==> config.mk <==
export PLATFORM = asap7
export DESIGN_NAME = nmea_rmc_tx
export DESIGN_NICKNAME = d
export VERILOG_FILES = /design/src/rtl/nmea_rmc_tx.sv
export SDC_FILE = /design/constraint.sdc
export NUM_CORES = 1
export LEC_CHECK = 0
export BUFFER_PORTS_ARGS = -buffer_cell BUFx2_ASAP7_75t_R
export CAP_MARGIN = 0
export CORE_MARGIN = 0.75
export CORE_UTILIZATION = 60
export CORNER = WC
export CTS_CLUSTER_DIAMETER = 40
export DETAILED_ROUTE_END_ITERATION = 6
export PLACE_DENSITY_LB_ADDON = 0.08
export SYNTH_ARGS = -nofsm -noshare
export SYNTH_HDL_FRONTEND = slang
export SYNTH_SLANG_ARGS = --single-unit
==> constraint.sdc <==
# times in ps, capacitances in fF
create_clock -name sys_clk -period 630 [get_ports sys_clk]
set_clock_uncertainty 20 [all_clocks]
set_input_delay 126 -clock sys_clk [delete_from_list [all_inputs] [get_ports sys_clk]]
set_output_delay 126 -clock sys_clk [all_outputs]
set_load 0.5 [all_outputs]
==> src/rtl/nmea_rmc_tx.sv <==
// -----------------------------------------------------------------------------
// nmea_rmc_tx
//
// Formats and streams a short NMEA RMC sentence to a byte-wide UART
// transmitter, one byte per request/acknowledge handshake:
//
//     "$GNRMC,hhmmss.00,S*CC\r\n"   (23 bytes, index 0..22)
//
// The time and fix status are captured when a sentence starts, so the caller
// may change them freely while the sentence is in flight. The checksum is an
// XOR over the bytes between '$' and '*', built up as those bytes go out, and
// is then sent as two uppercase hex characters. If the UART never
// acknowledges a byte within TIMEOUT_CYC cycles, the sentence is abandoned
// and err pulses.
//
// Parameters
//   TIMEOUT_CYC   max cycles spent waiting for i_tx_done on one byte
//
// Ports
//   sys_clk       system clock, rising edge
//   sys_rst_n     asynchronous active-low reset
//   i_start       one-cycle request to send a sentence (IDLE only)
//   i_time_bcd    {hh, mm, ss} as six BCD nibbles, most significant first
//   i_time_valid  fix status, 1 -> 'A', 0 -> 'V'
//   i_tx_done     one-cycle acknowledge from the UART for the current byte
//   o_tx_data     byte presented to the UART, valid with o_tx_flag
//   o_tx_flag     one-cycle strobe requesting the UART to send o_tx_data
//   o_busy        sentence in progress
//   o_done        one-cycle pulse when the final LF has been acknowledged
//   o_err         one-cycle pulse when a byte acknowledge timed out
// -----------------------------------------------------------------------------
module nmea_rmc_tx #(
    parameter logic [19:0] TIMEOUT_CYC = 20'd1_000_000
) (
    input  logic        sys_clk,
    input  logic        sys_rst_n,
    input  logic        i_start,
    input  logic [23:0] i_time_bcd,
    input  logic        i_time_valid,
    input  logic        i_tx_done,
    output logic [7:0]  o_tx_data,
    output logic        o_tx_flag,
    output logic        o_busy,
    output logic        o_done,
    output logic        o_err
);

    typedef enum logic [1:0] {
        S_IDLE,
        S_SEND,
        S_WAIT,
        S_FINISH
    } state_t;

    localparam logic [4:0] LAST_IDX  = 5'd22;
    localparam logic [4:0] CSUM_FIRST = 5'd1;
    localparam logic [4:0] CSUM_LAST  = 5'd17;

    state_t      r_state;
    state_t      w_next_state;
    logic [4:0]  r_index;
    logic [7:0]  r_csum;
    logic [19:0] r_wait_cnt;
    logic [23:0] r_time;
    logic        r_valid;

    logic [7:0]  w_byte;
    logic        w_bad_digit;
    logic        w_term_cnt;

    // A nibble that is not a legal BCD digit is sent as '0'.
    function automatic logic [7:0] digit_char(input logic [3:0] nib);
        return (nib > 4'd9) ? 8'h30 : {4'h3, nib};
    endfunction

    // Uppercase hex: 0-9 -> 0x30-0x39, A-F -> 0x41-0x46.
    function automatic logic [7:0] hex_char(input logic [3:0] nib);
        return (nib > 4'd9) ? (8'h37 + {4'h0, nib}) : {4'h3, nib};
    endfunction

    // Any illegal digit in the captured time makes the fix untrustworthy,
    // so the status character is forced to 'V' below.
    always_comb begin
        w_bad_digit = 1'b0;
        for (int k = 0; k < 6; k++) begin
            if (r_time[4*k +: 4] > 4'd9) begin
                w_bad_digit = 1'b1;
            end
        end
    end

    // Byte for the current index. The checksum characters read r_csum,
    // which by index 19 already holds the XOR of indices 1..17.
    always_comb begin
        w_byte = 8'h00;
        case (r_index)
            5'd0:    w_byte = "$";
            5'd1:    w_byte = "G";
            5'd2:    w_byte = "N";
            5'd3:    w_byte = "R";
            5'd4:    w_byte = "M";
            5'd5:    w_byte = "C";
            5'd6:    w_byte = ",";
            5'd7:    w_byte = digit_char(r_time[23:20]);
            5'd8:    w_byte = digit_char(r_time[19:16]);
            5'd9:    w_byte = digit_char(r_time[15:12]);
            5'd10:   w_byte = digit_char(r_time[11:8]);
            5'd11:   w_byte = digit_char(r_time[7:4]);
            5'd12:   w_byte = digit_char(r_time[3:0]);
            5'd13:   w_byte = ".";
            5'd14:   w_byte = "0";
            5'd15:   w_byte = "0";
            5'd16:   w_byte = ",";
            5'd17:   w_byte = (r_valid && !w_bad_digit) ? "A" : "V";
            5'd18:   w_byte = "*";
            5'd19:   w_byte = hex_char(r_csum[7:4]);
            5'd20:   w_byte = hex_char(r_csum[3:0]);
            5'd21:   w_byte = 8'h0D;
            5'd22:   w_byte = 8'h0A;
            default: w_byte = 8'h00;
        endcase
    end

    assign w_term_cnt = (r_wait_cnt == (TIMEOUT_CYC - 20'd1));

    // State register.
    always_ff @(posedge sys_clk or negedge sys_rst_n) begin
        if (!sys_rst_n) begin
            r_state <= S_IDLE;
        end else begin
            r_state <= w_next_state;
        end
    end

    // Next state and outputs. In WAIT an acknowledge takes priority over the
    // timeout, so a tx_done landing on the terminal count still advances.
    always_comb begin
        w_next_state = r_state;
        o_tx_data    = 8'h00;
        o_tx_flag    = 1'b0;
        o_busy       = 1'b0;
        o_done       = 1'b0;
        o_err        = 1'b0;
        case (r_state)
            S_IDLE: begin
                if (i_start) begin
                    w_next_state = S_SEND;
                end
            end
            S_SEND: begin
                o_tx_flag    = 1'b1;
                o_tx_data    = w_byte;
                o_busy       = 1'b1;
                w_next_state = S_WAIT;
            end
            S_WAIT: begin
                o_busy = 1'b1;
                if (i_tx_done) begin
                    w_next_state = (r_index == LAST_IDX) ? S_FINISH : S_SEND;
                end else if (w_term_cnt) begin
                    o_err        = 1'b1;
                    w_next_state = S_IDLE;
                end
            end
            S_FINISH: begin
                o_done       = 1'b1;
                w_next_state = S_IDLE;
            end
            default: begin
                w_next_state = S_IDLE;
            end
        endcase
    end

    // Datapath: capture inputs on start, accumulate the checksum as each
    // covered byte is emitted, run the per-byte wait counter, and step the
    // index on each accepted acknowledge.
    always_ff @(posedge sys_clk or negedge sys_rst_n) begin
        if (!sys_rst_n) begin
            r_index    <= 5'd0;
            r_csum     <= 8'h00;
            r_wait_cnt <= 20'd0;
            r_time     <= 24'h000000;
            r_valid    <= 1'b0;
        end else begin
            case (r_state)
                S_IDLE: begin
                    if (i_start) begin
                        r_time  <= i_time_bcd;
                        r_valid <= i_time_valid;
                        r_index <= 5'd0;
                        r_csum  <= 8'h00;
                    end
                end
                S_SEND: begin
                    r_wait_cnt <= 20'd0;
                    if ((r_index >= CSUM_FIRST) && (r_index <= CSUM_LAST)) begin
                        r_csum <= r_csum ^ w_byte;
                    end
                end
                S_WAIT: begin
                    r_wait_cnt <= r_wait_cnt + 20'd1;
                    if (i_tx_done && (r_index != LAST_IDX)) begin
                        r_index <= r_index + 5'd1;
                    end
                end
                default: begin
                end
            endcase
        end
    end

endmodule

==> asap7_excerpts/config.mk <==
# Some lines of asap7/config.mk
# The design's config.mk overrides what is set with ?=.
export DONT_USE_CELLS          = *x1p*_ASAP7* *xp*_ASAP7*
export DONT_USE_CELLS          += SDF* ICG*
export MIN_ROUTING_LAYER       ?= M2
export MIN_CLK_ROUTING_LAYER   ?= M4
export MAX_ROUTING_LAYER       ?= M7
==> asap7_excerpts/tech.lef <==
# Some lines of asap7/lef/asap7_tech_1x_201209.lef
LAYER M1
  TYPE ROUTING ;
  DIRECTION VERTICAL ;
  PITCH 0.036 ;
  WIDTH 0.018 ;
END M1
LAYER M2
  TYPE ROUTING ;
  DIRECTION HORIZONTAL ;
  WIDTH 0.018 ;
  PITCH 0.045 0.036 ;
END M2
LAYER M3
  TYPE ROUTING ;
  DIRECTION VERTICAL ;
  PITCH 0.036 ;
  WIDTH 0.018 ;
END M3
LAYER M4
  TYPE ROUTING ;
  DIRECTION HORIZONTAL ;
  PITCH 0.048 ;
  WIDTH 0.024 ;
END M4
LAYER M5
  TYPE ROUTING ;
  DIRECTION VERTICAL ;
  PITCH 0.048 ;
  WIDTH 0.024 ;
END M5
LAYER M6
  TYPE ROUTING ;
  DIRECTION HORIZONTAL ;
  PITCH 0.064 ;
  WIDTH 0.032 ;
END M6
LAYER M7
  TYPE ROUTING ;
  DIRECTION VERTICAL ;
  PITCH 0.064 ;
  WIDTH 0.032 ;
  TYPE ROUTING ;
  DIRECTION VERTICAL ;
END M7
# Some lines of asap7/lef/asap7sc7p5t_28_R_1x_220121a.lef
SITE asap7sc7p5t
  CLASS CORE ;
  SIZE 0.054 BY 0.270 ;
END asap7sc7p5t
==> asap7_excerpts/setRC.tcl <==
# Some lines of asap7/setRC.tcl
# kohm/um and fF/um, for estimates until the routed wires are extracted.
set_layer_rc -layer M2 -resistance 4.62311E-02 -capacitance 1.84542E-01
set_layer_rc -layer M3 -resistance 3.63251E-02 -capacitance 1.53955E-01
set_layer_rc -layer M4 -resistance 2.03083E-02 -capacitance 1.89434E-01
set_layer_rc -layer M5 -resistance 1.93005E-02 -capacitance 1.71593E-01
set_layer_rc -layer M6 -resistance 1.18619E-02 -capacitance 1.76146E-01
set_layer_rc -layer M7 -resistance 1.25311E-02 -capacitance 1.47030E-01
set_wire_rc -signal -resistance 3.23151E-02 -capacitance 1.73323E-01
set_wire_rc -clock -resistance 5.13971E-02 -capacitance 1.44549E-01
==> asap7_excerpts/cells.lib <==
/* Parts of the Liberty data used for synthesis and timing (excerpt, values as in the source).
   Cells: for some kinds of gate, the type with the most instances after synthesis of the first run.
   It also covers part of the worst setup path after synthesis of the first run. Some of that path's
   arcs have their delay table, with only the index points near the path's slews and loads. Of an
   arc's conditions, only those that set its delay on the path are kept. All files have the units
   and conditions of the first. Everything else is left out. */
/* asap7/lib/NLDM/asap7sc7p5t_AO_RVT_SS_nldm_211120.lib.gz */
library (asap7sc7p5t_AO_RVT_SS_nldm_211120) {
  delay_model : table_lookup;
  capacitive_load_unit (1,ff);
  leakage_power_unit : "1pW";
  time_unit : "1ps";
  voltage_unit : "1V";
  nom_temperature : 100;
  nom_voltage : 0.63;
  operating_conditions (PVT_0P63V_100C) {
    process : 1;
    temperature : 100;
    voltage : 0.63;
  }
  lu_table_template (delay_template_7x7_x1) {
    variable_1 : input_net_transition;
    variable_2 : total_output_net_capacitance;
  }
  cell (AO21x1_ASAP7_75t_R) {
    area : 0.08748;
    leakage_power () {
      value : 1595.57;
    }
    pin (Y) {
      direction : output;
      function : "(A1 * A2) + (B)";
    }
    pin (A1) {
      direction : input;
      capacitance : 0.514506;
      rise_capacitance : 0.514506;
      fall_capacitance : 0.50706;
    }
    pin (A2) {
      direction : input;
      capacitance : 0.528252;
      rise_capacitance : 0.528014;
      fall_capacitance : 0.528252;
    }
    pin (B) {
      direction : input;
      capacitance : 0.529141;
      rise_capacitance : 0.525341;
      fall_capacitance : 0.529141;
    }
  }
  cell (AO33x2_ASAP7_75t_R) {
    area : 0.1458;
    pin (Y) {
      direction : output;
      function : "(A1 * A2 * A3) + (B1 * B2 * B3)";
      timing () {
        related_pin : "B1";
        timing_sense : positive_unate;
        timing_type : combinational;
        when : "(A1 * A2 * !A3 * B2 * B3)";
        cell_fall (delay_template_7x7_x1) {
          index_1 ("10, 20, 40");
          index_2 ("1.44, 2.88");
          values ( \
            "58.9136, 65.3983", \
            "61.5188, 67.987", \
            "67.6805, 74.1846" \
          );
        }
      }
    }
    pin (A1) {
      direction : input;
      capacitance : 0.457158;
      rise_capacitance : 0.454522;
      fall_capacitance : 0.457158;
    }
    pin (A2) {
      direction : input;
      capacitance : 0.395074;
      rise_capacitance : 0.395074;
      fall_capacitance : 0.392174;
    }
    pin (A3) {
      direction : input;
      capacitance : 0.428775;
      rise_capacitance : 0.428775;
      fall_capacitance : 0.424403;
    }
    pin (B1) {
      direction : input;
      capacitance : 0.49015;
      rise_capacitance : 0.49015;
      fall_capacitance : 0.490097;
    }
    pin (B2) {
      direction : input;
      capacitance : 0.432394;
      rise_capacitance : 0.432394;
      fall_capacitance : 0.427358;
    }
    pin (B3) {
      direction : input;
      capacitance : 0.453133;
      rise_capacitance : 0.453133;
      fall_capacitance : 0.447244;
    }
  }
}
/* asap7/lib/NLDM/asap7sc7p5t_INVBUF_RVT_SS_nldm_220122.lib.gz */
library (asap7sc7p5t_INVBUF_RVT_SS_nldm_211120) {
  lu_table_template (delay_template_7x7_x1) {
    variable_1 : input_net_transition;
    variable_2 : total_output_net_capacitance;
  }
  cell (BUFx2_ASAP7_75t_R) {
    area : 0.0729;
    leakage_power () {
      value : 1885.9;
    }
    pin (Y) {
      direction : output;
      function : "A";
      timing () {
        related_pin : "A";
        timing_sense : positive_unate;
        timing_type : combinational;
        cell_rise (delay_template_7x7_x1) {
          index_1 ("10, 20, 40");
          index_2 ("2.88, 5.76, 11.52");
          values ( \
            "31.6256, 41.1868, 59.9505", \
            "35.1704, 44.8399, 63.53", \
            "41.9959, 51.6744, 70.2806" \
          );
        }
        cell_fall (delay_template_7x7_x1) {
          index_1 ("20, 40, 80");
          index_2 ("2.88, 5.76");
          values ( \
            "37.607, 45.5072", \
            "44.6455, 52.5143", \
            "56.051, 64.2226" \
          );
        }
      }
    }
    pin (A) {
      direction : input;
      capacitance : 0.5065;
      rise_capacitance : 0.5065;
      fall_capacitance : 0.506375;
    }
  }
  cell (INVx1_ASAP7_75t_R) {
    area : 0.04374;
    leakage_power () {
      value : 707.158;
    }
    pin (Y) {
      direction : output;
      function : "!A";
      timing () {
        related_pin : "A";
        timing_sense : negative_unate;
        timing_type : combinational;
        cell_fall (delay_template_7x7_x1) {
          index_1 ("20, 40, 80");
          index_2 ("0.72, 1.44");
          values ( \
            "13.3213, 17.2632", \
            "17.9629, 23.5335", \
            "24.2246, 32.2549" \
          );
        }
      }
    }
    pin (A) {
      direction : input;
      capacitance : 0.578766;
      rise_capacitance : 0.578766;
      fall_capacitance : 0.578112;
    }
  }
}
/* asap7/lib/NLDM/asap7sc7p5t_SEQ_RVT_SS_nldm_220123.lib */
library (asap7sc7p5t_SEQ_RVT_SS_nldm_220123) {
  lu_table_template (delay_template_7x7) {
    variable_1 : input_net_transition;
    variable_2 : total_output_net_capacitance;
  }
  cell (DFFASRHQNx1_ASAP7_75t_R) {
    area : 0.37908;
    leakage_power () {
      value : 4004.39;
    }
    pin (QN) {
      direction : output;
      function : "IQN";
      timing () {
        related_pin : "CLK";
        timing_sense : non_unate;
        timing_type : rising_edge;
        cell_rise (delay_template_7x7) {
          index_1 ("5, 10");
          index_2 ("0.72, 1.44");
          values ( \
            "75.4111, 83.5419", \
            "77.2531, 85.3986" \
          );
        }
      }
    }
    pin (CLK) {
      direction : input;
      capacitance : 0.433982;
      rise_capacitance : 0.433982;
      fall_capacitance : 0.433396;
    }
    pin (D) {
      direction : input;
      capacitance : 0.527811;
      rise_capacitance : 0.527811;
      fall_capacitance : 0.521693;
    }
    pin (RESETN) {
      direction : input;
      capacitance : 0.704025;
      rise_capacitance : 0.704025;
      fall_capacitance : 0.701066;
    }
    pin (SETN) {
      direction : input;
      capacitance : 1.02641;
      rise_capacitance : 1.02641;
      fall_capacitance : 1.0259;
    }
    ff (IQN,IQNN) {
      clear : "!SETN";
      clocked_on : "CLK";
      next_state : "!D";
      preset : "!RESETN";
    }
  }
}
/* asap7/lib/NLDM/asap7sc7p5t_SIMPLE_RVT_SS_nldm_211120.lib.gz */
library (asap7sc7p5t_SIMPLE_RVT_SS_nldm_211120) {
  lu_table_template (delay_template_7x7_x1) {
    variable_1 : input_net_transition;
    variable_2 : total_output_net_capacitance;
  }
  cell (AND2x2_ASAP7_75t_R) {
    area : 0.08748;
    pin (Y) {
      direction : output;
      function : "(A * B)";
      timing () {
        related_pin : "B";
        timing_sense : positive_unate;
        timing_type : combinational;
        cell_fall (delay_template_7x7_x1) {
          index_1 ("10, 20");
          index_2 ("1.44, 2.88, 5.76");
          values ( \
            "30.1334, 34.8366, 42.7967", \
            "33.7086, 38.4094, 46.3877" \
          );
        }
      }
    }
    pin (A) {
      direction : input;
      capacitance : 0.447496;
      rise_capacitance : 0.447496;
      fall_capacitance : 0.437154;
    }
    pin (B) {
      direction : input;
      capacitance : 0.490388;
      rise_capacitance : 0.489888;
      fall_capacitance : 0.490388;
    }
  }
  cell (AND3x1_ASAP7_75t_R) {
    area : 0.08748;
    leakage_power () {
      value : 1507.8;
    }
    pin (Y) {
      direction : output;
      function : "(A * B * C)";
    }
    pin (A) {
      direction : input;
      capacitance : 0.548668;
      rise_capacitance : 0.547046;
      fall_capacitance : 0.548668;
    }
    pin (B) {
      direction : input;
      capacitance : 0.511133;
      rise_capacitance : 0.511133;
      fall_capacitance : 0.501984;
    }
    pin (C) {
      direction : input;
      capacitance : 0.510343;
      rise_capacitance : 0.510343;
      fall_capacitance : 0.499426;
    }
  }
  cell (OR3x1_ASAP7_75t_R) {
    area : 0.08748;
    pin (Y) {
      direction : output;
      function : "(A) + (B) + (C)";
      timing () {
        related_pin : "A";
        timing_sense : positive_unate;
        timing_type : combinational;
        cell_fall (delay_template_7x7_x1) {
          index_1 ("20, 40");
          index_2 ("0.72, 1.44, 2.88, 5.76");
          values ( \
            "43.2267, 48.7517, 57.772, 73.2835", \
            "48.7704, 54.2611, 63.2867, 78.7947" \
          );
        }
      }
    }
    pin (A) {
      direction : input;
      capacitance : 0.549179;
      rise_capacitance : 0.549179;
      fall_capacitance : 0.548439;
    }
    pin (B) {
      direction : input;
      capacitance : 0.510903;
      rise_capacitance : 0.504309;
      fall_capacitance : 0.510903;
    }
    pin (C) {
      direction : input;
      capacitance : 0.511424;
      rise_capacitance : 0.50249;
      fall_capacitance : 0.511424;
    }
  }
}
# == Word-level counts from Yosys, hierarchy flattened ==
# Cells that the tools add are included.
# word_totals
regBits,60
latch_bits,0
ram_bits,0
mem_bits_ro,0
inputBits,29
out_inout_bits,12
mem_count,0
# classes
addsub,4
mul,0
div_mod_pow,0
n_lt_le_gt_ge,10
n_eq_ne,31
shifts,0
muxes,35
n_bitwise,1
n_reduce_logical,16
# ops
operator,n
$pmux W7 S21,1
$eq A5 B4 Y1 const B,8
$pmux W20 S2,1
$eq A5 B5 Y1 const B,7
$gt A4 B4 Y1 const B,8
$mux W4,6
$mux W8,3
$add A20 B1 Y20 const B,1
$eq A20 B20 Y1 const B,1
$eq A5 B3 Y1 const B,4
$pmux W8 S2,1
$mux W5,3
$add A6 B4 Y7 const A,2
$mux W7,2
$mux W1,12
$eq A5 B2 Y1 const B,2
$pmux W5 S2,1
$mux W2,4
$pmux W2 S4,1
$xor A8 B8 Y8,1
$ne A2 B2 Y1 const B,3
$reduce_and A3 Y1,2
$reduce_bool A2 Y1,3
$reduce_or A2 Y1,3
13 further kinds,17

# == Depth between registers and ports, before layout ==
# Gate-level depths: netlist of the first run.
# logic_depth
depth_word,14
mapped_depth,9
depth_no_buf,7

# == Worst setup path before layout of the first run ==
# Ideal clock, no wire load.
# synth_timing
kind,register -> output
from,register r_index[3]
to,output port o_tx_data[0]
arrival_time_ps,419.3
setup_slack_ps,64.7
path_stages_with_launch,9
n_path_buf,2
path_cell_list,DFFASRHQNx1 BUFx2 INVx1 BUFx2 AND5x1 AO33x2 OR3x1 OR3x1 AND2x2
# synth_between
elab_chain_len,4
elab_cells_between_ends,27
classes_between,eq/ne: 22; mux: 2; reduce/logical: 3
# synth_rtl
item,line,rtl
start: declaration,61,logic [4:0] r_index;
start signal: assignment,204,r_index <= r_index + 5'd1;
"$eq A5 B4 Y1, or another cell as far along",96,case (r_index)
$reduce_or A2 Y1 (no line),--,
$pmux W7 S21 *,96,
$mux W8 *,144,case (r_state)
end: declaration,41,"output logic [7:0] o_tx_data,"
# Mark *: on every way between the ends. The rest lies on a longest branch, timed or not.

# == Worst setup path after layout of the first run ==
# layout_timing
from,register r_index[4]
to,output port o_tx_data[1]
# The elaborated chain is that of the path after synthesis.

# == Use of the excerpt's cells after synthesis of the first run ==
# synth_cells_by_type
lib_cell,n,area_um2
INVx1,70,3.062
DFFASRHQNx1,59,22.366
AO21x1,58,5.074
AND3x1,43,3.762
AND2x2,39,3.412
BUFx2,28,2.041
OR3x1,23,2.012
AO33x2,4,0.583
other types (29),141,15.688
all cells,465,57.999

# == Cell delays on the worst setup path before layout of the first run ==
# Ideal clock, no wire load.
# synth_path_start
kind,register -> output
launch_clock_arrival_ps,0.0
# synth_path_arcs
lib_cell,arc,edge_in_out,in_slew_ps,output_load_fF,cell_delay_ps,out_arrival_ps
DFFASRHQNx1,CLK to QN,rise to rise,0.0,0.51,71.2,71.2
BUFx2,A to Y,rise to rise,26.5,5.02,44.6,115.7
INVx1,A to Y,rise to fall,41.3,1.06,20.8,136.6
BUFx2,A to Y,fall to fall,21.2,5.36,44.8,181.4
AND5x1,C to Y,fall to fall,33.6,2.39,49.8,231.2
AO33x2,B1 to Y,fall to fall,30.5,0.55,60.7,291.9
OR3x1,A to Y,fall to fall,20.2,2.12,53.0,345.0
OR3x1,A to Y,fall to fall,32.5,0.49,44.9,389.9
AND2x2,B to Y,fall to fall,16.7,0.50,29.4,419.3
# synth_capture
arrival_time_ps,419.3
required_ps,484.0
setup_slack_ps,64.7

==> results of run 1 <==
==> worst max-delay path, stage by stage (launching register included) <==
cell	delay [ps]
DFFASRHQNx1_ASAP7_75t_R	111
BUFx3_ASAP7_75t_R	43
AND2x4_ASAP7_75t_R	32
AO32x1_ASAP7_75t_R	49
AO21x1_ASAP7_75t_R	35
OR4x1_ASAP7_75t_R	66
OR4x1_ASAP7_75t_R	62
AND2x2_ASAP7_75t_R	31
BUFx2_ASAP7_75t_R	28
==> flip-flops by register name, summed over array words and instances (netlist names) <==
signal,count
r_csum,7
r_state,2
r_valid,1
r_wait_cnt,20
r_index,5
r_time,24
==> repair_timing <==
action	in CTS	in global routing
setup endpoints to repair	5	8
setup buffers	13	10
pin swaps	5	3
resized for setup	20	8
==> per-stage QoR <==
| step | total power, mW | hold WS, ps | std cells |
|---|---|---|---|
| after global placement | 0.321 | 84.1 | 632 |
| after detailed placement | 0.324 | 85.2 | 632 |
| after floorplan | 0.294 | 77.8 | 523 |
| after global routing | 0.414 | 24.7 | 671 |
| final | 0.398 | 30.3 | 671 |
| after CTS | 0.392 | 29.9 | 661 |
==> layout make-up <==
class | count | area share (%)
sequential | 59 | 32.1
tie | 60 | 3.77
tap | 72 | 3.01
timing repair buffer | 88 | 9.94
inverter | 70 | 4.46
clock buffer | 14 | 2.18
clock inverter | 2 | 0.230
multi-input combinational | 306 | 44.3
==> power breakdown <==
| part | leakage, nW | switching (mW) | total, mW | internal [mW] |
|---|---|---|---|---|
| registers | 124 | 0.0241 | 0.133 | 0.109 |
| logic | 637 | 0.105 | 0.199 | 0.0938 |
| clock network | 27.9 | 0.0330 | 0.0663 | 0.0333 |
==> cells by family after synthesis <==
group	count (synthesis)	share of synthesized area [%]
compound gates	116	21.6
xor+xnor	3	0.830
fa+ha+maj	1	0.226
buf+inv	98	8.80
flops	59	38.6
other cells	2	0.151
simple gates	186	29.9
==> final timing paths <==
kind                                               to                       from
setup / recovery                         o_tx_data[1]     r_index[4]$_DFFE_PN0P_
hold / removal                 r_time[11]$_DFFE_PN0P_             i_time_bcd[11]
setup reg to reg           r_wait_cnt[19]$_DFFE_PN0P_  r_wait_cnt[2]$_DFFE_PN0P_
hold reg to reg                r_time[20]$_DFFE_PN0P_     r_time[20]$_DFFE_PN0P_
max in group asynchronous       r_time[4]$_DFFE_PN0P_                  sys_rst_n
min in group asynchronous  r_wait_cnt[18]$_DFFE_PN0P_                  sys_rst_n
==> cells in the mapped netlist, types with 3 or more instances <==
cell / n
AND5x1_ASAP7_75t_R: 4
INVx1_ASAP7_75t_R: 70
BUFx2_ASAP7_75t_R: 28
AO32x1_ASAP7_75t_R: 5
DFFASRHQNx1_ASAP7_75t_R: 59
OR4x1_ASAP7_75t_R: 9
OR2x2_ASAP7_75t_R: 8
NAND2x1_ASAP7_75t_R: 8
OR5x1_ASAP7_75t_R: 4
XNOR2x2_ASAP7_75t_R: 3
AO33x2_ASAP7_75t_R: 4
AND2x2_ASAP7_75t_R: 39
AOI22x1_ASAP7_75t_R: 5
OAI21x1_ASAP7_75t_R: 6
AO21x1_ASAP7_75t_R: 58
NAND3x1_ASAP7_75t_R: 3
OA211x2_ASAP7_75t_R: 11
OR5x2_ASAP7_75t_R: 3
OA21x2_ASAP7_75t_R: 7
NOR2x1_ASAP7_75t_R: 21
AND4x1_ASAP7_75t_R: 18
AOI21x1_ASAP7_75t_R: 9
OR3x1_ASAP7_75t_R: 23
AND3x1_ASAP7_75t_R: 43
==> routing by layer <==
layer | global-route usage [%] | wire length [um] | vias to the layer above
M1 | - | - | 1827
M7 | 0 | 0 | -
M3 | 23.3 | 571 | 363
M2 | 30.3 | 457 | 2592
M4 | 2.15 | 155 | 36
M5 | 3.04 | 23 | 0
M6 | 0 | 0 | 0
==> impl_results.html, run 1 <==
<table>
<tr><th>Metric</th><th>Value</th></tr>
<tr><th colspan="2">STA</th></tr>
<tr><td>Slew @ Worst Pin</td><td>233 ps</td></tr>
<tr><td>Setup repair after global routing missed its margin</td><td>true</td></tr>
<tr><td>Hold violation total from the final report</td><td>0</td></tr>
<tr><td>Sum of negative setup slack</td><td>-214 ps</td></tr>
<tr><td>Timing-limited maximum frequency</td><td>approximately 1400 MHz</td></tr>
<tr><td>Worst max-slew margin expressed relative to the limit</td><td>27.0%</td></tr>
<tr><td>Endpoints failing setup</td><td>5</td></tr>
<tr><td>Pins over their slew limit</td><td>0</td></tr>
<tr><td>Final setup slack of the worst path</td><td>-66.5 ps</td></tr>
<tr><td>Fin crit share</td><td>111%</td></tr>
<tr><td>Crit path time final</td><td>697 ps</td></tr>
<tr><th colspan="2">Synthesis</th></tr>
<tr><td>Netlist cell types</td><td>37</td></tr>
<tr><td>Most used DFF post-synth</td><td>DFFASRHQNx1_ASAP7_75t_R</td></tr>
<tr><td>Yosys warnings</td><td>1</td></tr>
<tr><td>Synth Register Bits</td><td>59</td></tr>
<tr><td>Cell types occupying the most area after synthesis</td><td>DFFASRHQNx1_ASAP7_75t_R 39%, AO21x1_ASAP7_75t_R 8.7%, AND3x1_ASAP7_75t_R 6.5%</td></tr>
<tr><td>Mean instance size in the synthesized netlist</td><td>0.125 um2</td></tr>
<tr><td>Cells after synthesis</td><td>465</td></tr>
<tr><td>Summed instance area of the synthesized netlist</td><td>58.0 um2</td></tr>
<tr><td>Async S/R FF share, synth</td><td>100%</td></tr>
<tr><td>Post-synthesis sequential area ratio</td><td>38.6%</td></tr>
<tr><td>Library cell occupying the most area in the post-synthesis netlist</td><td>DFFASRHQNx1_ASAP7_75t_R</td></tr>
<tr><td>Area share of the largest cell type after synthesis</td><td>38.6%</td></tr>
<tr><th colspan="2">Worst setup path</th></tr>
<tr><td>Worst setup path class</td><td>reg2out</td></tr>
<tr><td>CP Launch Type</td><td>register</td></tr>
<tr><td>Setup crit end kind</td><td>output port</td></tr>
<tr><td>Worst endpoint data arrival time</td><td>551 ps</td></tr>
<tr><td>Worst EP required</td><td>484 ps</td></tr>
<tr><td>Flop-to-flop setup slack</td><td>40 ps</td></tr>
<tr><td>Highest net fanout along the worst path</td><td>5</td></tr>
<tr><td>Depth of the worst register-to-register path</td><td>7</td></tr>
<tr><th colspan="2">Routing</th></tr>
<tr><td># DRC</td><td>0</td></tr>
<tr><td>Number of iterations in the first detailed-routing pass</td><td>6</td></tr>
<tr><td>Vias per std cell</td><td>7.18</td></tr>
<tr><td>Final routed wire length divided by cell count</td><td>1.80 um</td></tr>
<tr><td>Number of vias after detailed routing</td><td>about 4800</td></tr>
<tr><td>Detailed router's first-iteration violation count</td><td>118</td></tr>
<tr><td>Antenna-violating nets left</td><td>0</td></tr>
<tr><td>Final routed wirelength across all metal layers</td><td>1210 um</td></tr>
<tr><th colspan="2">Status</th></tr>
<tr><td>Run status</td><td>finished with violations</td></tr>
<tr><td>Failing checks</td><td>negative setup slack</td></tr>
<tr><th colspan="2">Die</th></tr>
<tr><td># rows</td><td>36</td></tr>
<tr><td>Die height</td><td>approximately 11 um</td></tr>
<tr><td>Placeable core area</td><td>95.0 um2</td></tr>
<tr><td>Chip width</td><td>11.3 um</td></tr>
<tr><td>Number of primary I/O pins</td><td>41</td></tr>
<tr><td>Effective utilization at floorplan</td><td>61.0%</td></tr>
<tr><td>Die Area</td><td>128 um2</td></tr>
<tr><th colspan="2">Global route</th></tr>
<tr><td>Largest net degree at the start of global routing</td><td>50</td></tr>
<tr><td>First-pass GRT wire length</td><td>just under 2000 um</td></tr>
<tr><td>GRT Residual Overflow</td><td>0</td></tr>
<tr><td>Via count of the first global-routing pass</td><td>roughly 4300</td></tr>
<tr><td>Overall global routing resource usage</td><td>12.0%</td></tr>
<tr><th colspan="2">Placed design</th></tr>
<tr><td>Worst slack at placement</td><td>roughly 28 ps</td></tr>
<tr><td>Port Buffers</td><td>39</td></tr>
<tr><td>Placed Instance Area</td><td>65.4 um2</td></tr>
<tr><td>Total half-perimeter wirelength after legalization and detailed placement</td><td>872 um</td></tr>
<tr><td>Routability cong.</td><td>0.630</td></tr>
<tr><th colspan="2">Layout</th></tr>
<tr><td>Final #Nets</td><td>623</td></tr>
<tr><td>Post-layout util</td><td>around three quarters</td></tr>
<tr><td>Sequential cell area in the final layout</td><td>between 20 and 25 um2</td></tr>
<tr><td>Area delta synth-&gt;final</td><td>20.1%</td></tr>
<tr><td>Fraction of final layout cells with drive strength greater than 1</td><td>32.9%</td></tr>
<tr><td>Number of fill cells in the layout</td><td>503</td></tr>
<tr><td>Top library cells by usage in the layout, fill and taps aside</td><td>79 x BUFx2_ASAP7_75t_R, 68 x INVx1_ASAP7_75t_R, 59 x DFFASRHQNx1_ASAP7_75t_R, 59 x TIEHIx1_ASAP7_75t_R, 58 x AO21x1_ASAP7_75t_R</td></tr>
<tr><td>Area of combinational cells with multiple inputs</td><td>between 30 and 40 um2</td></tr>
<tr><td>Number of diodes added for antenna fixing</td><td>0</td></tr>
<tr><td>Cell area after layout</td><td>69.6 um2</td></tr>
<tr><td>Commonest non-fill, non-tap cell in the layout</td><td>BUFx2_ASAP7_75t_R</td></tr>
<tr><th colspan="2">Pwr</th></tr>
<tr><td>Maximum ir drop on the vdd rail</td><td>approximately 2200 uV</td></tr>
<tr><td>Power Density</td><td>5720 nW/um2</td></tr>
<tr><td>Leakage power</td><td>788 nW</td></tr>
<tr><th colspan="2">Clock network</th></tr>
<tr><td>Worst-skew pair later-pin latency</td><td>approximately 97 ps</td></tr>
<tr><td>Hold-fix buffer count after cts</td><td>0</td></tr>
<tr><td>Clk pin slew, worst setup/hold paths</td><td>around 53 ps</td></tr>
<tr><td>CTS Buf Count</td><td>9</td></tr>
<tr><td>CTS sink count</td><td>59</td></tr>
<tr><td>CTS root buf</td><td>BUFx2_ASAP7_75t_R</td></tr>
<tr><td>Number of H-tree levels</td><td>3</td></tr>
<tr><td>Max Root-Sink Buffers</td><td>2</td></tr>
<tr><td>Clock tree from TritonCTS</td><td>built</td></tr>
<tr><th colspan="2">Hold path</th></tr>
<tr><td>Hold Path Depth</td><td>2</td></tr>
<tr><td>Kind of path behind the tightest hold check</td><td>in2reg</td></tr>
<tr><th colspan="2">Flow run</th></tr>
<tr><td>Max-cap check violation count</td><td>0</td></tr>
</table>
Note: power is estimated with default switching activity, not from simulation.
==> inputs of run 2 (changes only) <==
--- a/config.mk
+++ b/config.mk
@@ -12,7 +12,7 @@
 export CORNER = WC
 export CTS_CLUSTER_DIAMETER = 40
 export DETAILED_ROUTE_END_ITERATION = 6
-export PLACE_DENSITY_LB_ADDON = 0.08
+export PLACE_DENSITY = 0.79
 export SYNTH_ARGS = -nofsm -noshare
 export SYNTH_HDL_FRONTEND = slang
 export SYNTH_SLANG_ARGS = --single-unit
==> run 2 against run 1 <==
Combinational power grew 7%. The flow still finishes with violations (negative setup slack). Core utilization grew 0.58 points. Critical path depth shrank 1. Largest power group unchanged. Sequential power is essentially flat. Total power rose by 1.4%. Non-clock buffer count increased by 5. Count of clock-buffer cells in the layout unchanged. Sequential share of layout area fell by 0.25 points. Fmax rose by 2.7%. Via count up 1.7%. Clock power shrank 10%. Worst setup slack better by 18 ps.
==> impl_results.html, run 2 (synthesized netlist as in run 1, its figures left out) <==
<table>
<tr><th>Metric</th><th>Value</th></tr>
<tr><th colspan="2">Status</th></tr>
<tr><td>Run status</td><td>finished with violations</td></tr>
<tr><td>Failing checks</td><td>negative setup slack</td></tr>
<tr><th colspan="2">Placed design</th></tr>
<tr><td>Port Buffers</td><td>39 (unchanged)</td></tr>
<tr><td>Placed Instance Area</td><td>65.5 um2 (+0.22%)</td></tr>
<tr><td>Number of placed instances with taps included</td><td>632 (unchanged)</td></tr>
<tr><td>Total half-perimeter wirelength after legalization and detailed placement</td><td>893 um (+2.5%)</td></tr>
<tr><td>Worst slack at placement</td><td>27.5 ps (-0.0210 ps)</td></tr>
<tr><td>Routability cong.</td><td>0.612 (-2.8%)</td></tr>
<tr><th colspan="2">Routing</th></tr>
<tr><td>Number of iterations in the first detailed-routing pass</td><td>4 (-2)</td></tr>
<tr><td>Detailed router's first-iteration violation count</td><td>130 (+10%)</td></tr>
<tr><td>Antenna-violating nets left</td><td>0 (unchanged)</td></tr>
<tr><td>Final routed wirelength across all metal layers</td><td>1250 um (+3.8%)</td></tr>
<tr><td>M2 Routed Length</td><td>439 um (-3.9%)</td></tr>
<tr><td>Number of vias after detailed routing</td><td>4899 (+1.7%)</td></tr>
<tr><td>Vias per std cell</td><td>7.26 (+1.1%)</td></tr>
<tr><td>Routed wire length on M4</td><td>148 um (-4.5%)</td></tr>
<tr><td>M3 wire length</td><td>629 um (+10%)</td></tr>
<tr><td>Final routed wire length divided by cell count</td><td>1.86 um (+3.2%)</td></tr>
<tr><td># DRC</td><td>0 (unchanged)</td></tr>
<tr><th colspan="2">Worst setup path</th></tr>
<tr><td>Slowest library cell on the worst path</td><td>DFFASRHQNx1_ASAP7_75t_R</td></tr>
<tr><td>Worst EP required</td><td>484 ps (about the same)</td></tr>
<tr><td>CP Launch Type</td><td>register</td></tr>
<tr><td>Worst setup path class</td><td>reg2out</td></tr>
<tr><td>Flop-to-flop setup slack</td><td>73 ps (+33 ps)</td></tr>
<tr><td>Setup crit end kind</td><td>output port</td></tr>
<tr><td>Highest net fanout along the worst path</td><td>11 (+6)</td></tr>
<tr><td>CP Cell Sequence</td><td>INVx2, AND5x2, AND3x1, OR5x1, OR3x1, AND2x2, BUFx3</td></tr>
<tr><td>Worst endpoint data arrival time</td><td>532 ps (-18 ps)</td></tr>
<tr><td>Delay of the slowest cell on the worst path</td><td>115 ps (+4 ps)</td></tr>
<tr><th colspan="2">Die</th></tr>
<tr><td>Placeable core area</td><td>95.0 um2 (unchanged)</td></tr>
<tr><td>Effective utilization at floorplan</td><td>61.0% (unchanged)</td></tr>
<tr><td>Die height</td><td>11.3 um (unchanged)</td></tr>
<tr><td>Number of primary I/O pins</td><td>41 (unchanged)</td></tr>
<tr><td>Chip width</td><td>11.3 um (unchanged)</td></tr>
<tr><td>Die Area</td><td>128 um2 (unchanged)</td></tr>
<tr><td># rows</td><td>36 (unchanged)</td></tr>
<tr><th colspan="2">Pwr</th></tr>
<tr><td>Maximum ir drop on the vdd rail</td><td>2020 uV (-8.6%)</td></tr>
<tr><td>Power Density</td><td>5760 nW/um2 (+0.59%)</td></tr>
<tr><td>Leakage power</td><td>798 nW (+1.3%)</td></tr>
<tr><th colspan="2">STA</th></tr>
<tr><td>Fin crit share</td><td>108% (-2.9 points)</td></tr>
<tr><td>Pins over their slew limit</td><td>0 (unchanged)</td></tr>
<tr><td>Worst max-slew margin expressed relative to the limit</td><td>33.1% (+6.1 points)</td></tr>
<tr><td>Setup repair after global routing missed its margin</td><td>true</td></tr>
<tr><td>Timing-limited maximum frequency</td><td>1470 MHz (+2.7%)</td></tr>
<tr><td>Hold violation total from the final report</td><td>0 (unchanged)</td></tr>
<tr><td>Endpoints failing setup</td><td>4 (-1)</td></tr>
<tr><td>Final setup slack of the worst path</td><td>-48.4 ps (+18.1 ps)</td></tr>
<tr><td>Slew @ Worst Pin</td><td>214 ps (-19.4 ps)</td></tr>
<tr><td>Sum of negative setup slack</td><td>-160 ps (+54.1 ps)</td></tr>
<tr><td>Crit path time final</td><td>678 ps (-18.1 ps)</td></tr>
<tr><td>Fin Hold WS</td><td>34.8 ps (+4.59 ps)</td></tr>
<tr><th colspan="2">Layout</th></tr>
<tr><td>Commonest non-fill, non-tap cell in the layout</td><td>BUFx2_ASAP7_75t_R</td></tr>
<tr><td>Top library cells by usage in the layout, fill and taps aside</td><td>80 x BUFx2_ASAP7_75t_R, 65 x INVx1_ASAP7_75t_R, 59 x DFFASRHQNx1_ASAP7_75t_R, 59 x TIEHIx1_ASAP7_75t_R, 58 x AO21x1_ASAP7_75t_R</td></tr>
<tr><td>Number of diodes added for antenna fixing</td><td>0 (unchanged)</td></tr>
<tr><td>Largest register FFs</td><td>24 (unchanged)</td></tr>
<tr><td>Cell area after layout</td><td>70.2 um2 (+0.80%)</td></tr>
<tr><td>Register with the most flip-flops</td><td>r_time</td></tr>
<tr><td>Fraction of final layout cells with drive strength greater than 1</td><td>34.5% (+1.6 points)</td></tr>
<tr><td>Post-layout instance count excluding filler cells</td><td>675 (+0.60%)</td></tr>
<tr><td>Top Registers</td><td>r_time: 24 flops, r_wait_cnt: 20 flops, r_csum: 7 flops</td></tr>
<tr><td>Area delta synth-&gt;final</td><td>21.0%</td></tr>
<tr><td>Final #Nets</td><td>628 (+0.80%)</td></tr>
<tr><th colspan="2">Clock network</th></tr>
<tr><td>CTS root buf</td><td>BUFx2_ASAP7_75t_R</td></tr>
<tr><td>Clock tree from TritonCTS</td><td>built</td></tr>
<tr><td>Clk pin slew, worst setup/hold paths</td><td>47 ps (-5 ps)</td></tr>
<tr><td>Worst-skew pair later-pin latency</td><td>93 ps (-4 ps)</td></tr>
<tr><td>Max Root-Sink Buffers</td><td>2 (unchanged)</td></tr>
<tr><td>CTS Buf Count</td><td>9 (unchanged)</td></tr>
<tr><td>Number of H-tree levels</td><td>3 (unchanged)</td></tr>
<tr><td>CTS sink count</td><td>59 (unchanged)</td></tr>
<tr><th colspan="2">Global route</th></tr>
<tr><td>GRT Residual Overflow</td><td>0 (unchanged)</td></tr>
<tr><td>Largest net degree at the start of global routing</td><td>46 (-8.0%)</td></tr>
<tr><td>Overall global routing resource usage</td><td>12.2% (+0.25 points)</td></tr>
<tr><td>Via count of the first global-routing pass</td><td>4332 (+0.39%)</td></tr>
<tr><td>First-pass GRT wire length</td><td>2000 um (+0.81%)</td></tr>
<tr><th colspan="2">Flow run</th></tr>
<tr><td>Max-cap check violation count</td><td>0 (unchanged)</td></tr>
<tr><th colspan="2">Hold path</th></tr>
<tr><td>Kind of path behind the tightest hold check</td><td>in2async</td></tr>
</table>
[run 2: changes by cell type in the layout (fill, tap and decap cells not counted), sizes merged]
cell,previous run,this run
BUF,102,107
INV,72,71
[run 2: cell type report]
type	count	area, um2
inverter	70	3.13
multi-input combinational	306	31.0
clock buffer	14	1.43
fill	509	24.8
tap	72	2.10
clock inverter	1	0.0729
timing repair buffer	93	7.52
tie	60	2.62
sequential	59	22.4
[run 2: final timing paths]
check                                               start                    endpoint  depth (start not counted)
worst max-delay path               r_index[3]$_DFFE_PN0P_                o_tx_data[2]                          7
worst min-delay path                            sys_rst_n      r_time[22]$_DFFE_PN0P_                          1
worst max register to register  r_wait_cnt[3]$_DFFE_PN0P_  r_wait_cnt[18]$_DFFE_PN0P_                          6
worst min register to register     r_time[16]$_DFFE_PN0P_      r_time[16]$_DFFE_PN0P_                          2
max in group asynchronous                       sys_rst_n         r_valid$_DFFE_PN0P_                          2
min in group sys_clk                       i_time_bcd[23]      r_time[23]$_DFFE_PN0P_                          2
[run 2: power by group]
part	leakage, nW	switching (mW)	internal, mW
clock network	23.7	0.0299	0.0295
registers	124	0.0230	0.109
logic	651	0.110	0.102
total	798	0.163	0.240
[run 2: routing by layer]
layer	track usage (%)	part of all wire, %
M7	0	0
M6	0	0
M5	2.94	2.9
M4	2.41	12
M3	25.0	50
M2	29.4	35
[run 2: critical path: cells and delay by family, from the launching register on]
kind / cells / cell delay (ps)
AND/OR/NAND/NOR: 5 / 250
flip-flops: 1 / 115
buffers and inverters: 2 / 73
[run 2: what timing repair did]
item                                    4_1_cts  5_1_grt
pin swaps                                    10       10
gates cloned                                  1        0
setup buffers                                19        8
endpoints found under the setup margin        5        8
hold buffers                                  0        0
gates resized for setup                      27       14
[run 2: per-stage QoR]
stage          utilization, %  total power, mW
2_1_floorplan               -            0.294
3_3_place_gp             69.0            0.324
3_5_place_dp             69.0            0.328
4_1_cts                  72.9            0.395
5_1_grt                  73.9            0.419
6_report                 73.9            0.404
==> inputs of run 3 (changes only) <==
--- a/config.mk
+++ b/config.mk
@@ -8,11 +8,11 @@
 export BUFFER_PORTS_ARGS = -buffer_cell BUFx2_ASAP7_75t_R
 export CAP_MARGIN = 0
 export CORE_MARGIN = 0.75
-export CORE_UTILIZATION = 60
+export CORE_UTILIZATION = 50
 export CORNER = WC
 export CTS_CLUSTER_DIAMETER = 40
 export DETAILED_ROUTE_END_ITERATION = 6
-export PLACE_DENSITY = 0.79
+export PLACE_DENSITY = 0.68
 export SYNTH_ARGS = -nofsm -noshare
 export SYNTH_HDL_FRONTEND = slang
 export SYNTH_SLANG_ARGS = --single-unit
==> run 3 against run 2 <==
The flow still finishes with violations (negative setup slack). Clock power is 15% higher. Worst hold slack better by 7.7 ps. Final cell count is 1.9% higher. Register-to-register slack worse by 4 ps. Wire length is 0.88% higher. Core utilization is 11 points lower. First-iteration DRC count is 4.6% lower. Critical path type unchanged.
==> impl_results.html, run 3 (synthesized netlist as in run 1, its figures left out) <==
<table>
<tr><th>Metric</th><th>Value</th></tr>
<tr><th colspan="2">Worst setup path</th></tr>
<tr><td>Highest net fanout along the worst path</td><td>5 (-6)</td></tr>
<tr><td>Worst endpoint data arrival time</td><td>532 ps (about the same)</td></tr>
<tr><td>CP Launch Type</td><td>register</td></tr>
<tr><td>Worst setup path class</td><td>reg2out</td></tr>
<tr><td>Delay of the slowest cell on the worst path</td><td>131 ps (+16 ps)</td></tr>
<tr><td>CP Cell Sequence</td><td>BUFx3, AND5x2, AO33x2, OR3x1, OR3x1, AND2x2, BUFx3</td></tr>
<tr><td>Depth of the worst register-to-register path</td><td>6 (unchanged)</td></tr>
<tr><td>Reg-to-reg critical path startpoint</td><td>r_wait_cnt[2]$_DFFE_PN0P_</td></tr>
<tr><td>Setup crit end kind</td><td>output port</td></tr>
<tr><td>Flop-to-flop setup slack</td><td>69 ps (-4 ps)</td></tr>
<tr><td>Endpoint of the worst-slack reg-to-reg timing path</td><td>r_wait_cnt[19]$_DFFE_PN0P_</td></tr>
<tr><td>Slowest library cell on the worst path</td><td>DFFASRHQNx1_ASAP7_75t_R</td></tr>
<tr><td>Worst EP required</td><td>484 ps (about the same)</td></tr>
<tr><th colspan="2">Routing</th></tr>
<tr><td>Number of iterations in the first detailed-routing pass</td><td>4 (unchanged)</td></tr>
<tr><td>Final routed wirelength across all metal layers</td><td>1260 um (+0.88%)</td></tr>
<tr><td>Antenna-violating nets left</td><td>0 (unchanged)</td></tr>
<tr><td># DRC</td><td>0 (unchanged)</td></tr>
<tr><td>Vias per std cell</td><td>7.06 (-2.7%)</td></tr>
<tr><td>Number of vias after detailed routing</td><td>4858 (-0.84%)</td></tr>
<tr><td>Final routed wire length divided by cell count</td><td>1.84 um (-1.0%)</td></tr>
<tr><td>Detailed router's first-iteration violation count</td><td>124 (-4.6%)</td></tr>
<tr><th colspan="2">Layout</th></tr>
<tr><td>Area delta synth-&gt;final</td><td>23.0%</td></tr>
<tr><td>Final #Nets</td><td>634 (+0.96%)</td></tr>
<tr><td>Cell area after layout</td><td>71.3 um2 (+1.6%)</td></tr>
<tr><td>Number of diodes added for antenna fixing</td><td>0 (unchanged)</td></tr>
<tr><td>Post-layout instance count excluding filler cells</td><td>688 (+1.9%)</td></tr>
<tr><td>Commonest non-fill, non-tap cell in the layout</td><td>BUFx2_ASAP7_75t_R</td></tr>
<tr><td>Top Registers</td><td>r_time: 24 flops, r_wait_cnt: 20 flops, r_csum: 7 flops</td></tr>
<tr><td>Largest register FFs</td><td>24 (unchanged)</td></tr>
<tr><td>Post-layout util</td><td>63.0% (-11 points)</td></tr>
<tr><td>Fraction of final layout cells with drive strength greater than 1</td><td>34.9% (+0.42 points)</td></tr>
<tr><td>Top library cells by usage in the layout, fill and taps aside</td><td>73 x BUFx2_ASAP7_75t_R, 67 x INVx1_ASAP7_75t_R, 59 x DFFASRHQNx1_ASAP7_75t_R, 59 x TIEHIx1_ASAP7_75t_R, 58 x AO21x1_ASAP7_75t_R</td></tr>
<tr><td>Register with the most flip-flops</td><td>r_time</td></tr>
<tr><th colspan="2">Pwr</th></tr>
<tr><td>Power consumption</td><td>0.414 mW (+2.5%)</td></tr>
<tr><td>Leakage power</td><td>826 nW (+3.5%)</td></tr>
<tr><td>Maximum ir drop on the vdd rail</td><td>2640 uV (+31%)</td></tr>
<tr><td>Power Density</td><td>5800 nW/um2 (+0.85%)</td></tr>
<tr><th colspan="2">Global route</th></tr>
<tr><td>First-pass GRT wire length</td><td>2040 um (+2.1%)</td></tr>
<tr><td>GRT Residual Overflow</td><td>0 (unchanged)</td></tr>
<tr><td>Via count of the first global-routing pass</td><td>4477 (+3.3%)</td></tr>
<tr><td>Largest net degree at the start of global routing</td><td>51 (+11%)</td></tr>
<tr><td>Overall global routing resource usage</td><td>10.3% (-1.9 points)</td></tr>
<tr><th colspan="2">Clock network</th></tr>
<tr><td>CTS Buf Count</td><td>9 (unchanged)</td></tr>
<tr><td>Clock tree from TritonCTS</td><td>built</td></tr>
<tr><td>CTS sink count</td><td>59 (unchanged)</td></tr>
<tr><td>CTS root buf</td><td>BUFx4_ASAP7_75t_R</td></tr>
<tr><td>Max Root-Sink Buffers</td><td>2 (unchanged)</td></tr>
<tr><td>Worst-skew pair later-pin latency</td><td>91 ps (-2 ps)</td></tr>
<tr><td>Clk pin slew, worst setup/hold paths</td><td>32 ps (-15 ps)</td></tr>
<tr><td>Hold-fix buffer count after cts</td><td>0 (unchanged)</td></tr>
<tr><td>Number of H-tree levels</td><td>3 (unchanged)</td></tr>
<tr><th colspan="2">STA</th></tr>
<tr><td>Worst max-slew margin expressed relative to the limit</td><td>25.6% (-7.5 points)</td></tr>
<tr><td>Pins over their slew limit</td><td>0 (unchanged)</td></tr>
<tr><td>Setup repair after global routing missed its margin</td><td>true</td></tr>
<tr><td>Slew @ Worst Pin</td><td>238 ps (+23.9 ps)</td></tr>
<tr><td>Timing-limited maximum frequency</td><td>1480 MHz (about the same)</td></tr>
<tr><td>Final setup slack of the worst path</td><td>-47.9 ps (+0.480 ps)</td></tr>
<tr><td>Fin Hold WS</td><td>42.5 ps (+7.68 ps)</td></tr>
<tr><td>Fin crit share</td><td>108% (about the same)</td></tr>
<tr><td>Hold violation total from the final report</td><td>0 (unchanged)</td></tr>
<tr><td>Endpoints failing setup</td><td>4 (unchanged)</td></tr>
<tr><td>Crit path time final</td><td>678 ps (-0.480 ps)</td></tr>
<tr><th colspan="2">Hold path</th></tr>
<tr><td>Worst Min Path Start</td><td>i_time_bcd[7]</td></tr>
<tr><td>Kind of path behind the tightest hold check</td><td>in2reg</td></tr>
<tr><td>Terminating pin of the worst hold path</td><td>r_time[7]$_DFFE_PN0P_</td></tr>
<tr><td>Hold Path Depth</td><td>2</td></tr>
<tr><th colspan="2">Placed design</th></tr>
<tr><td>Port Buffers</td><td>39 (unchanged)</td></tr>
<tr><td>Number of placed instances with taps included</td><td>641 (+1.4%)</td></tr>
<tr><td>Routability cong.</td><td>0.622 (+1.6%)</td></tr>
<tr><td>Placed Instance Area</td><td>65.8 um2 (+0.38%)</td></tr>
<tr><td>Total half-perimeter wirelength after legalization and detailed placement</td><td>908 um (+1.7%)</td></tr>
<tr><th colspan="2">Status</th></tr>
<tr><td>Run status</td><td>finished with violations</td></tr>
<tr><td>Failing checks</td><td>negative setup slack</td></tr>
<tr><th colspan="2">Die</th></tr>
<tr><td>Chip width</td><td>12.3 um (+8.3%)</td></tr>
<tr><td># rows</td><td>39 (+8.3%)</td></tr>
<tr><td>Placeable core area</td><td>113 um2 (+19%)</td></tr>
<tr><td>Effective utilization at floorplan</td><td>51.3% (-9.8 points)</td></tr>
<tr><td>Number of primary I/O pins</td><td>41 (unchanged)</td></tr>
<tr><td>Die Area</td><td>151 um2 (+17%)</td></tr>
<tr><td>Die height</td><td>12.3 um (+8.3%)</td></tr>
<tr><th colspan="2">Flow run</th></tr>
<tr><td>Max-cap check violation count</td><td>0 (unchanged)</td></tr>
</table>
run 3: cell count changes in the layout (fill, tap and decap cells not counted), sizes merged:
| cell | before | now |
|---|---|---|
| BUF | 107 | 112 |
| INV | 71 | 73 |
run 3: power by group:
group	internal [mW]	switching, mW
registers	0.109	0.0224
clock network	0.0363	0.0320
logic	0.103	0.110
run 3: area by class of cell:
cell class	count	area, um2
clock buffer	13	1.55
clock inverter	3	0.233
fill	664	41.8
inverter	70	3.11
multi-input combinational	306	31.1
sequential	59	22.4
tap	78	2.27
tie	60	2.62
timing repair buffer	99	8.08
run 3: per-layer routing:
metal | up-vias | GRT usage (%) | routed length [um]
M1 | 1849 | - | -
M2 | 2635 | 24.8 | 484
M3 | 324 | 20.6 | 612
M4 | 44 | 2.55 | 134
M5 | 4 | 2.59 | 26
M6 | 2 | 0 | 0
M7 | - | 0 | 5
run 3: worst max-delay path, delay by kind of cell, from the launching register on:
kind                   cells  cell delay, ps
AOI/OAI and AO/OA          1              59
and+or+nand+nor            4             171
buffers and inverters      2              81
DFF                        1             131
run 3: what timing repair did:
action | in CTS | in global routing
pin swaps | 11 | 15
gates resized for setup | 24 | 17
setup buffers | 15 | 17
endpoints found under the setup margin | 6 | 6
run 3: worst max path at each step:
| stage | from | end | slack [ps] |
|---|---|---|---|
| 5_1_grt | r_index[0]$_DFFE_PN0P_ | o_tx_data[1] | -62 |
| 3_5_place_dp | r_index[4]$_DFFE_PN0P_ | o_tx_data[2] | 17 |
| 2_1_floorplan | r_index[3]$_DFFE_PN0P_ | o_tx_data[0] | 65 |
| 4_1_cts | r_index[4]$_DFFE_PN0P_ | o_tx_data[0] | -48 |
| 6_report | r_index[0]$_DFFE_PN0P_ | o_tx_data[0] | -48 |
| 3_3_place_gp | r_index[4]$_DFFE_PN0P_ | o_tx_data[2] | 25 |
run 3: per-stage QoR:
step                setup WS [ps]  setup TNS [ps]
CTS                         -47.6            -150
finish                      -47.9            -163
floorplan                    64.7               0
global route                -62.4            -245
detailed placement           16.8               0
global placement             24.7               0
